File: src/rtl/bus_read_ctrl_pkg.sv
// Shared definitions for the bus read controller: default sizes,
// address width and the 2-bit FSM state encoding.
package bus_read_ctrl_pkg;

  localparam int DW_DEFAULT   = 8;
  localparam int NREG_DEFAULT = 4;
  localparam int AW           = 2;

  // Read sequence: IDLE -> DRIVE (bus settles) -> CAPTURE (sample bus) -> DONE (result valid)
  typedef enum logic [1:0] {
    IDLE    = 2'd0,
    DRIVE   = 2'd1,
    CAPTURE = 2'd2,
    DONE    = 2'd3
  } state_e;

  // True in the states where exactly one tristate buffer owns the bus
  function automatic logic drives_bus(state_e s);
    return (s == DRIVE) || (s == CAPTURE);
  endfunction

endpackage

File: src/rtl/bus_read_ctrl_dec2to4.sv
// 2-to-4 one-hot decoder with enable; all outputs low when disabled so
// the shared bus floats.
module dec2to4
  import bus_read_ctrl_pkg::*;
(
  input  logic          en_i,
  input  logic [AW-1:0] sel_i,
  output logic [3:0]    onehot_o
);

  // At most one output bit is ever set; none when en_i is low
  always_comb begin
    onehot_o = '0;
    if (en_i) begin
      onehot_o[sel_i] = 1'b1;
    end
  end

endmodule

File: src/rtl/bus_read_ctrl.sv
// Register file with a tristate-bus read sequencer. Registers are exported
// to external tristate buffers; a read enables one buffer for a settling
// cycle and a capture cycle, then presents the sampled bus for one cycle.
//
// Handshake: rd_req is a request strobe with no back-pressure. It is
// accepted only at an edge where the FSM is IDLE (rd_busy low); a request
// seen while rd_busy is high, including the DONE cycle, is dropped, not
// queued. rd_valid is a one-cycle pulse qualifying rd_data, which then
// holds until the next capture.
module bus_read_ctrl
  import bus_read_ctrl_pkg::*;
#(
  parameter int DW   = DW_DEFAULT,
  parameter int NREG = NREG_DEFAULT
) (
  input  logic               clk,
  input  logic               rst,
  input  logic               wr_en,
  input  logic [AW-1:0]      wr_addr,
  input  logic [DW-1:0]      wr_data,
  input  logic               rd_req,
  input  logic [AW-1:0]      rd_addr,
  output logic [NREG*DW-1:0] reg_data,
  output logic [NREG-1:0]    read_en,
  input  logic [DW-1:0]      bus_in,
  output logic [DW-1:0]      rd_data,
  output logic               rd_valid,
  output logic               rd_busy,
  output logic [1:0]         dbg_state
);

  state_e        state_q, state_d;
  logic [AW-1:0] addr_q, addr_d;
  logic [DW-1:0] rd_data_q, rd_data_d;
  logic [DW-1:0] regs_q [NREG];
  logic          dec_en;
  logic [3:0]    dec_onehot;

  // Register file: writes land in every FSM state, reset clears everything
  always_ff @(posedge clk or posedge rst) begin
    if (rst) begin
      for (int i = 0; i < NREG; i++) begin
        regs_q[i] <= '0;
      end
    end else if (wr_en) begin
      regs_q[wr_addr] <= wr_data;
    end
  end

  // Flatten the register file; no gating, contents are always visible
  always_comb begin
    reg_data = '0;
    for (int i = 0; i < NREG; i++) begin
      reg_data[i*DW +: DW] = regs_q[i];
    end
  end

  // FSM state register plus latched read address and capture register
  always_ff @(posedge clk or posedge rst) begin
    if (rst) begin
      state_q   <= IDLE;
      addr_q    <= '0;
      rd_data_q <= '0;
    end else begin
      state_q   <= state_d;
      addr_q    <= addr_d;
      rd_data_q <= rd_data_d;
    end
  end

  // Next-state logic: only IDLE waits on a request, the rest simply advance
  always_comb begin
    state_d = state_q;
    unique case (state_q)
      IDLE:    if (rd_req) state_d = DRIVE;
      DRIVE:   state_d = CAPTURE;
      CAPTURE: state_d = DONE;
      DONE:    state_d = IDLE;
      default: state_d = IDLE;
    endcase
  end

  // Datapath next values: latch the address on acceptance; sample the bus
  // on the edge leaving CAPTURE (DRIVE is left for the bus to settle)
  always_comb begin
    addr_d    = addr_q;
    rd_data_d = rd_data_q;
    if ((state_q == IDLE) && rd_req) begin
      addr_d = rd_addr;
    end
    if (state_q == CAPTURE) begin
      rd_data_d = bus_in;
    end
  end

  // Output logic: all decoded from registered state, so reset clears it at once
  always_comb begin
    dec_en    = drives_bus(state_q);
    rd_valid  = (state_q == DONE);
    rd_busy   = (state_q != IDLE);
    dbg_state = state_q;
  end

  dec2to4 u_dec (
    .en_i     (dec_en),
    .sel_i    (addr_q),
    .onehot_o (dec_onehot)
  );

  assign read_en = dec_onehot[NREG-1:0];
  assign rd_data = rd_data_q;

endmodule

File: config.mk
export PLATFORM = ihp-sg13g2
export DESIGN_NAME = bus_read_ctrl
export DESIGN_NICKNAME = d
export VERILOG_FILES = /design/src/rtl/bus_read_ctrl_pkg.sv /design/src/rtl/bus_read_ctrl_dec2to4.sv /design/src/rtl/bus_read_ctrl.sv
export SDC_FILE = /design/constraint.sdc
export NUM_CORES = 1
export LEC_CHECK = 0
export BUFFER_PORTS_ARGS = -buffer_cell sg13g2_buf_4
export CAP_MARGIN = 20
export CORE_AREA = 20 20 99 102
export DETAILED_ROUTE_END_ITERATION = 7
export DIE_AREA = 0 0 119 122
export PLACE_DENSITY = 0.84
export SYNTH_ARGS = -nofsm -noshare
export SYNTH_HDL_FRONTEND = slang
export SYNTH_SLANG_ARGS = --single-unit
File: constraint.sdc
create_clock -name clk -period 3.4 [get_ports clk]
set_input_delay 0.51 -clock clk [delete_from_list [all_inputs] [get_ports clk]]
set_output_delay 0.51 -clock clk [all_outputs]
set_load 0.03 [all_outputs]
==> flow_summary.json, run 1 <==
{
  "synth_top_area_share_pct": 68.8,
  "core_area_um2": 5950,
  "yosys_warnings": 1,
  "final_common_cell": "buf_4",
  "antenna_cells": 0,
  "yosysTopAreaCell": "dfrbpq_1",
  "critPathArrivalTime_ns": 0.93,
  "netlist_area_um2": 3130,
  "ys_seq_area_share_pct": 68.8,
  "numPortBuffers": 71,
  "drive_gt1_share_pct": 42.9,
  "ys_ff_latch": 44,
  "cts_buffers": 9,
  "min-delay-start": "reg_data[29]",
  "cts_tree": "done",
  "synth_area_leaders": "dfrbpq_1, mux2_1, nor3_2",
  "finalMaxSlewViolations": 0,
  "slowest_stage": "dfrbpq_1",
  "synth_cells": 110,
  "final_cell_mix": "buf_4, dfrbpq_1, mux2_1",
  "clkSinkCount": 44,
  "place_hpwl_um": 5210,
  "root_buffer": "buf_4",
  "setup_violations": 0,
  "critPathLaunchType": "register",
  "path_class": "register to output port",
  "pwr_density_cell_nw_per_um2": 388,
  "area_delta_synth_final_pct": 38.7,
  "fp.dieH_um": 122,
  "io_pins": 72,
  "clk_latency_ns": 0.22,
  "hold_path.class": "register to register",
  "die_area_um2": 14500,
  "grt_usage_pct": 6.33,
  "hold_viol_final": 0,
  "leakage_nw": 140,
  "drv_cap": 0,
  "rr_startpoint": "dbg_state[1]",
  "cp.buffers_inverters": 2,
  "clkTransAtPathRegs_ns": 0.04,
  "cts_resized": 0,
  "drt-pass1-iter-count": 4,
  "grt.overflow.total": 0,
  "critPathTopFamily": "flip-flops",
  "drc_errors": 0,
  "cp.required_ns": 2.89,
  "layout.nets": 220,
  "num_rows": 20,
  "grt_antenna_before_repair": 0,
  "stdcell_area_um2": 4350,
  "outcome": "completed",
  "vdd_ir_drop_max_v": 0.00277,
  "synth.distinct_cells": 15,
  "htree_levels": 3,
  "cts_buffer_depth": 2,
  "drtAntennaViolNets": 0,
  "slew_headroom_pct": 79.1,
  "layout_min_cycle_time_ns": 1.44,
  "vias": 1062,
  "postCtsSetupBuffers": 0,
  "fanout_violations": 0,
  "fin_skew_ns": 0.00226,
  "tapCellCount": 0,
  "synth_fp_nets": 134,
  "grt_pass1_vias": 1186,
  "postCtsHoldBufs": 0,
  "cp_slowest_stage_delay_ns": 0.23,
  "drt_iter0_drc": 26,
  "rsz0062_at_grt": "false",
  "initial_utilization_pct": 52.7,
  "crit_chain": "xnor2_1 > inv_1 > nand2_1 > nor2_1 > buf_4",
  "finalCritPeriodShare_pct": 42.3,
  "setup_tns_ns": 0,
  "finalWirelength_um": 6240,
  "routedWlPerCell_um": 31.5,
  "grt_pass1_wl_um": 9400,
  "place_area_um2": 4190,
  "max_freq_mhz": 695,
  "post_drt_via_cell_ratio": 5.36,
  "die_w_um": 119,
  "syn_avg_cell_area_um2": 28.5,
  "cp-startpoint": "dbg_state[0]",
  "path_max_fanout": 6,
  "end_kind": "output port",
  "tightest_slew_ns": 0.523,
  "place_congestion": 0.537,
  "grt_max_degree": 9
}
[worst paths after layout]
| path | endpoint | slack, ns | cells after the start |
|---|---|---|---|
| worst min-delay path | reg_data[29] | 0.32 | 1 |
| worst max-delay path | read_en[3] | 1.96 | 5 |
| worst max register to register | rd_data[0] | 2.58 | 3 |
| min in group asynchronous | reg_data[21] | 0.56 | 2 |
| worst min register to register | reg_data[29] | 0.32 | 1 |
| max in group asynchronous | reg_data[17] | 2.15 | 5 |
[cell usage after synthesis]
master    number
dfrbpq_1      44
mux2_1        42
nor2_2         1
or2_1          2
nor2_1         2
xnor2_1        1
inv_4          2
and2_1         1
inv_1          5
nand3_1        2
nand2_1        1
nor3_1         2
buf_1          2
a21oi_1        1
nor3_2         2
[registers in the layout, indices dropped and copies added (netlist names)]
| signal | flops |
|---|---|
| rd_data | 8 |
| reg_data | 32 |
| addr_q | 2 |
| dbg_state | 2 |
[metal layers]
layer   vias up  GRT usage (%)  wire length [µm]
Metal5        -              0                 0
Metal4        0              0                10
Metal3        3           7.50              2130
Metal2      468           19.7              4100
Metal1      591              -                 -
[area by class of cell]
type | instances | area [µm²]
Fill cell | 250 | 1610
Clock buffer | 9 | 131
Timing Repair Buffer | 77 | 1070
Sequential cell | 44 | 2160
Clock inverter | 4 | 21.8
Multi-Input combinational cell | 57 | 914
Inverter | 7 | 49.0
[stage by stage]
stage                     power (mW)  hold slack, ns  setup slack, ns  util (%)  std cells
after floorplan                 1.23           0.321             1.91         -        110
after global placement          1.49           0.311             1.95      70.5        185
after detailed placement        1.50           0.312             1.91      70.5        185
after CTS                       1.70           0.326             1.95      73.0        198
after global routing            1.76           0.331             1.85      73.0        198
final                           1.69           0.322             1.96      73.0        198
[cell families (layout without fill, tap and decap cells)]
group,after synthesis,in the layout,share of synthesized area (%)
AO/OA/AOI/OAI,1,1,0.290
flip-flops,44,44,68.8
multiplexers,42,42,24.3
buffers and inverters,9,97,2.03
XOR/XNOR,1,1,0.463
AND/OR/NAND/NOR,13,13,4.11
[power breakdown]
part	switching, mW	internal [mW]
Combinational	0.271	0.267
Clock	0.106	0.101
Sequential	0.0618	0.881
(Power assumes the default switching activity.)
==> inputs of run 2 (changes only) <==
--- a/config.mk
+++ b/config.mk
@@ -7,10 +7,10 @@
 export LEC_CHECK = 0
 export BUFFER_PORTS_ARGS = -buffer_cell sg13g2_buf_4
 export CAP_MARGIN = 20
-export CORE_AREA = 20 20 99 102
+export CORE_AREA = 20 20 101 104
 export DETAILED_ROUTE_END_ITERATION = 7
-export DIE_AREA = 0 0 119 122
-export PLACE_DENSITY = 0.84
+export DIE_AREA = 0 0 121 124
+export PLACE_DENSITY = 0.8
 export SYNTH_ARGS = -nofsm -noshare
 export SYNTH_HDL_FRONTEND = slang
 export SYNTH_SLANG_ARGS = --single-unit
==> constraint.sdc (replaced) <==
create_clock -name clk -period 1.4 [get_ports clk]
set_input_delay 0.21 -clock clk [delete_from_list [all_inputs] [get_ports clk]]
set_output_delay 0.21 -clock clk [all_outputs]
set_load 0.03 [all_outputs]
==> run 2 against run 1 <==
Effect of this change: routed wire length is 5.4% higher; clock-buffer cell count stayed put; worst hold slack worse by 0.14 ns; critical path type unchanged; largest cell class unchanged.
==> flow_summary.json, run 2 (synthesis results as in run 1) <==
{
  "clkSinkCount": 44,
  "grt.overflow.total": 0,
  "finalMaxSlewViolations": 0,
  "metal2_length_um": 4200,
  "layout.nets": 220,
  "tapCellCount": 0,
  "cts_tree": "done",
  "largest_reg_flops": 32,
  "max_freq_mhz": 866,
  "pwr_density_cell_nw_per_um2": 945,
  "die_area_um2": 15000,
  "post_drt_via_cell_ratio": 5.44,
  "grt_pass1_vias": 1258,
  "postCtsSetupBuffers": 0,
  "switchingPower_mw": 1.08,
  "cp_slowest_stage_delay_ns": 0.25,
  "fanout_violations": 0,
  "comb_power_share_pct": 31.8,
  "fin_skew_ns": 0.00126,
  "finalCritPeriodShare_pct": 82.4,
  "vdd_ir_drop_max_v": 0.0108,
  "critPathLaunchType": "register",
  "grt_pass1_wl_um": 9830,
  "num_rows": 21,
  "drt_iter0_drc": 28,
  "clkTransAtPathRegs_ns": 0.04,
  "path_class": "register to output port",
  "place_congestion": 0.518,
  "drt-pass1-iter-count": 4,
  "core_area_um2": 6400,
  "end_kind": "output port",
  "routedWlPerCell_um": 33.2,
  "area_delta_synth_final_pct": 38.9,
  "hold_ws_ns": 0.179,
  "p_int_mw": 3.03,
  "drtAntennaViolNets": 0,
  "wl_metal3_um": 2360,
  "clk_latency_ns": 0.22,
  "io_pins": 72,
  "htree_levels": 3,
  "vias": 1078,
  "stdcell_area_um2": 4350,
  "grt_usage_pct": 6.25,
  "drive_gt1_share_pct": 44.4,
  "finalWirelength_um": 6570,
  "place_area_um2": 4200,
  "critPathArrivalTime_ns": 0.94,
  "cp-startpoint": "dbg_state[0]",
  "cts_buffers": 9,
  "fin_cells": 198,
  "slew_headroom_pct": 81.9,
  "setup_tns_ns": 0,
  "outcome": "completed",
  "final_common_cell": "buf_4",
  "drv_cap": 0,
  "crit_chain": "xnor2_1 > inv_1 > nand2_1 > nor2_1 > buf_4",
  "wl_metal4_um": 13,
  "rr_startpoint": "dbg_state[1]",
  "grt_antenna_before_repair": 0,
  "rsz0062_at_grt": "false",
  "cp.required_ns": 1.19,
  "leakage_nw": 165,
  "clkPwrFrac_pct": 12.4,
  "final_cell_mix": "buf_4, dfrbpq_1, mux2_1",
  "root_buffer": "buf_4",
  "layout_min_cycle_time_ns": 1.15,
  "postCtsHoldBufs": 0,
  "cts_resized": 0,
  "tightest_slew_ns": 0.453,
  "numPortBuffers": 71,
  "hold_path.class": "primary input to register",
  "cp.buffers_inverters": 2,
  "fp.dieH_um": 124,
  "antenna_cells": 0,
  "grt_max_degree": 9,
  "initial_utilization_pct": 49.0,
  "path_max_fanout": 6,
  "cts_buffer_depth": 2,
  "hold_viol_final": 0,
  "critPathTopFamily": "flip-flops",
  "place_hpwl_um": 5450,
  "switching_share_pct": 26.2,
  "place_inst": 185,
  "die_w_um": 121,
  "drc_errors": 0,
  "setup_violations": 0,
  "min-delay-start": "bus_in[0]",
  "slowest_stage": "dfrbpq_1",
  "highest_layer": "Metal4",
  "p_seq_share_pct": 55.7
}
run 2: cell types whose count changed in the layout (fill, tap and decap cells not counted):
cell	change
buf_1	-3
buf_2	+3
run 2: per-stage QoR:
stage / util, % / power, mW / worst slack, ns
2_1_floorplan: - / 2.99 / 0.214
3_3_place_gp: 65.6 / 3.60 / 0.341
3_5_place_dp: 65.6 / 3.64 / 0.323
4_1_cts: 68.0 / 4.15 / 0.236
5_1_grt: 68.0 / 4.27 / 0.114
6_report: 68.0 / 4.11 / 0.246
run 2: power groups by stage:
stage,combinational (mW),sequential [mW],clock [mW]
floorplan,0.429,2.56,0
global placement,1.30,2.30,0
detailed placement,1.32,2.32,0
CTS,1.33,2.30,0.526
global route,1.38,2.32,0.570
finish,1.31,2.29,0.512
run 2: cell type report:
| class | count | area, µm² |
|---|---|---|
| flip-flops and latches | 44 | 2160 |
| fillers | 293 | 2050 |
| repair buffers | 77 | 1080 |
| multi-input cells | 57 | 914 |
| clock buffers | 9 | 131 |
| inverters | 7 | 49.0 |
| clock inverters | 4 | 21.8 |
run 2: final timing paths:
check | end | slack (ns) | depth (start not counted)
worst max-delay path | read_en[3] | 0.25 | 5
worst min-delay path | rd_data[0] | 0.18 | 2
worst max register to register | rd_data[3] | 0.58 | 3
worst min register to register | reg_data[16] | 0.32 | 1
max in group asynchronous | reg_data[18] | 0.66 | 4
min in group asynchronous | reg_data[17] | 0.35 | 2
run 2: per-layer routing:
layer | GRT usage, % | vias to the layer above
Metal1 | - | 594
Metal2 | 17.6 | 478
Metal3 | 8.37 | 6
Metal4 | 0 | 0
Metal5 | 0 | -
==> inputs of run 3 (changes only) <==
--- a/config.mk
+++ b/config.mk
@@ -7,10 +7,10 @@
 export LEC_CHECK = 0
 export BUFFER_PORTS_ARGS = -buffer_cell sg13g2_buf_4
 export CAP_MARGIN = 20
-export CORE_AREA = 20 20 101 104
+export CORE_AREA = 20 20 106 109
 export DETAILED_ROUTE_END_ITERATION = 7
-export DIE_AREA = 0 0 121 124
-export PLACE_DENSITY = 0.8
+export DIE_AREA = 0 0 126 129
+export PLACE_DENSITY = 0.75
 export SYNTH_ARGS = -nofsm -noshare
 export SYNTH_HDL_FRONTEND = slang
 export SYNTH_SLANG_ARGS = --single-unit
==> constraint.sdc (replaced) <==
create_clock -name clk -period 1 [get_ports clk]
set_input_delay 0.15 -clock clk [delete_from_list [all_inputs] [get_ports clk]]
set_output_delay 0.15 -clock clk [all_outputs]
set_load 0.03 [all_outputs]
==> run 3 against run 2 <==
Effect of this change: the flow now finishes with violations (setup timing); first-iteration DRC count is 11% higher; worst hold slack worse by 0.065 ns; utilization is 5.5 points lower; cell area is 2.0% higher; register-to-register slack worse by 0.47 ns; critical path type unchanged; critical path depth stayed put; cell count is 3.0% higher; global-route usage is 0.35 points lower.
==> flow_summary.json, run 3 (synthesis results as in run 1) <==
{
  "dpl_worst_slack_ns": -0.00525,
  "crit_chain": "xnor2_1 > inv_1 > nand2_2 > nor2_2 > buf_8",
  "final_cell_mix": "buf_4, mux2_1, dfrbpq_1",
  "layout.nets": 226,
  "final_common_cell": "buf_4",
  "grt_pass1_wl_um": 9880,
  "path_class": "register to output port",
  "antenna_cells": 0,
  "place_hpwl_um": 5240,
  "p_seq_share_pct": 54.5,
  "grt_pass1_vias": 1266,
  "cp.required_ns": 0.85,
  "fin_skew_ns": 0.00385,
  "htree_levels": 3,
  "root_buffer": "buf_4",
  "setup_tns_ns": -0.00804,
  "place_congestion": 0.513,
  "fp.dieH_um": 129,
  "numPortBuffers": 71,
  "cts_tree": "done",
  "tightest_slew_ns": 0.509,
  "die_w_um": 126,
  "leakage_nw": 206,
  "comb_power_share_pct": 33.2,
  "clkTransAtPathRegs_ns": 0.05,
  "finalCritPeriodShare_pct": 101,
  "clkSinkCount": 44,
  "clk_latency_ns": 0.23,
  "max_freq_mhz": 992,
  "hold_viol_final": 0,
  "hold_path.class": "primary input to register",
  "finalMaxSlewViolations": 0,
  "cp.buffers_inverters": 2,
  "cts_buffer_depth": 2,
  "largest_reg_flops": 32,
  "grt_max_degree": 9,
  "setup_violations": 1,
  "slowest_stage": "dfrbpq_2",
  "num_rows": 22,
  "drc_errors": 0,
  "area_delta_synth_final_pct": 41.7,
  "vias": 1119,
  "drv_cap": 0,
  "cts_buffers": 9,
  "fin_ws_ns": -0.00804,
  "hold_ws_ns": 0.114,
  "io_pins": 72,
  "critPathTopFamily": "flip-flops",
  "die_area_um2": 16300,
  "layout_min_cycle_time_ns": 1.01,
  "drtAntennaViolNets": 0,
  "switching_share_pct": 26.5,
  "violations": "setup timing",
  "rsz0062_at_grt": "true",
  "critPathArrivalTime_ns": 0.86,
  "outcome": "finished, violations left",
  "initial_utilization_pct": 44.1,
  "post_drt_via_cell_ratio": 5.49,
  "drt-pass1-iter-count": 4,
  "finalWirelength_um": 6670,
  "critPathLaunchType": "register",
  "p_int_mw": 4.31,
  "slew_headroom_pct": 79.7,
  "grt_usage_pct": 5.90,
  "clkPwrFrac_pct": 12.3,
  "tapCellCount": 0,
  "cp_slowest_stage_delay_ns": 0.19,
  "pwr_density_cell_nw_per_um2": 1320,
  "switchingPower_mw": 1.56,
  "postCtsHoldBufs": 0,
  "fanout_violations": 0,
  "path_max_fanout": 3,
  "vdd_ir_drop_max_v": 0.00504,
  "routedWlPerCell_um": 32.7,
  "grt_antenna_before_repair": 0,
  "grt.overflow.total": 0,
  "end_kind": "output port",
  "drive_gt1_share_pct": 47.5,
  "drt_iter0_drc": 31,
  "core_area_um2": 7110
}
==> run 3: cell types whose count changed in the layout (fill, tap and decap cells not counted), sizes merged <==
cell  change
buf       +6
==> run 3: worst reg2reg max path: stages (launching register included) <==
cell	delay (ns)
dfrbpq_2	0.19
buf_1	0.10
inv_1	0.07
nor2_2	0.19
mux2_1	0.22
==> run 3: metal layers <==
layer	share of wire, %	global-route usage [%]	wire [µm]	vias to the layer above
Metal1	-	-	-	605
Metal5	0	0	0	-
Metal4	0.32	0	21	0
Metal2	64	17.8	4280	508
Metal3	35	7.30	2360	6
==> run 3: cell type report <==
| cell class | count | area, µm² |
|---|---|---|
| clock inverters | 4 | 21.8 |
| fillers | 343 | 2670 |
| multi-input cells | 57 | 925 |
| flip-flops and latches | 44 | 2160 |
| inverters | 7 | 50.8 |
| clock buffers | 9 | 131 |
| repair buffers | 83 | 1150 |
==> run 3: power by group through the flow <==
stage          sequential [mW]  combinational (mW)  clock [mW]
2_1_floorplan             3.58               0.601           0
3_3_place_gp              3.22                1.83           0
3_5_place_dp              3.24                1.85           0
4_1_cts                   3.20                1.96       0.741
5_1_grt                   3.24                2.05       0.814
6_report                  3.20                1.95       0.723
==> run 3: timing repair <==
| action | CTS | global route |
|---|---|---|
| cloned | 0 | 0 |
| gates resized for setup | 7 | 0 |
| endpoints found under the setup margin | 4 | 5 |
| setup buffers | 2 | 0 |
| hold endpoints to repair | 0 | 0 |
| pin swaps | 2 | 1 |
==> run 3: path summary, 6_finish.rpt <==
path                           endpoint  slack, ns         start  depth (start not counted)
min                          rd_data[5]       0.11     bus_in[5]                          2
max reg2reg                  rd_data[0]       0.11  dbg_state[1]                          4
max                          read_en[1]     -0.008  dbg_state[0]                          5
min reg2reg                  rd_data[5]       0.32    rd_data[5]                          1
min in group asynchronous  reg_data[28]       0.16           rst                          2
max in group asynchronous    rd_data[1]       0.45           rst                          4
==> run 3: per-stage QoR <==
| stage | util, % | power [mW] | area, µm² | instances |
|---|---|---|---|---|
| finish | 62.5 | 5.87 | 4440 | 204 |
| global route | 62.5 | 6.10 | 4440 | 204 |
| CTS | 62.5 | 5.91 | 4440 | 204 |
| detailed placement | 59.7 | 5.09 | 4240 | 189 |
| global placement | 59.7 | 5.05 | 4240 | 189 |
| floorplan | - | 4.18 | 3140 | 110 |
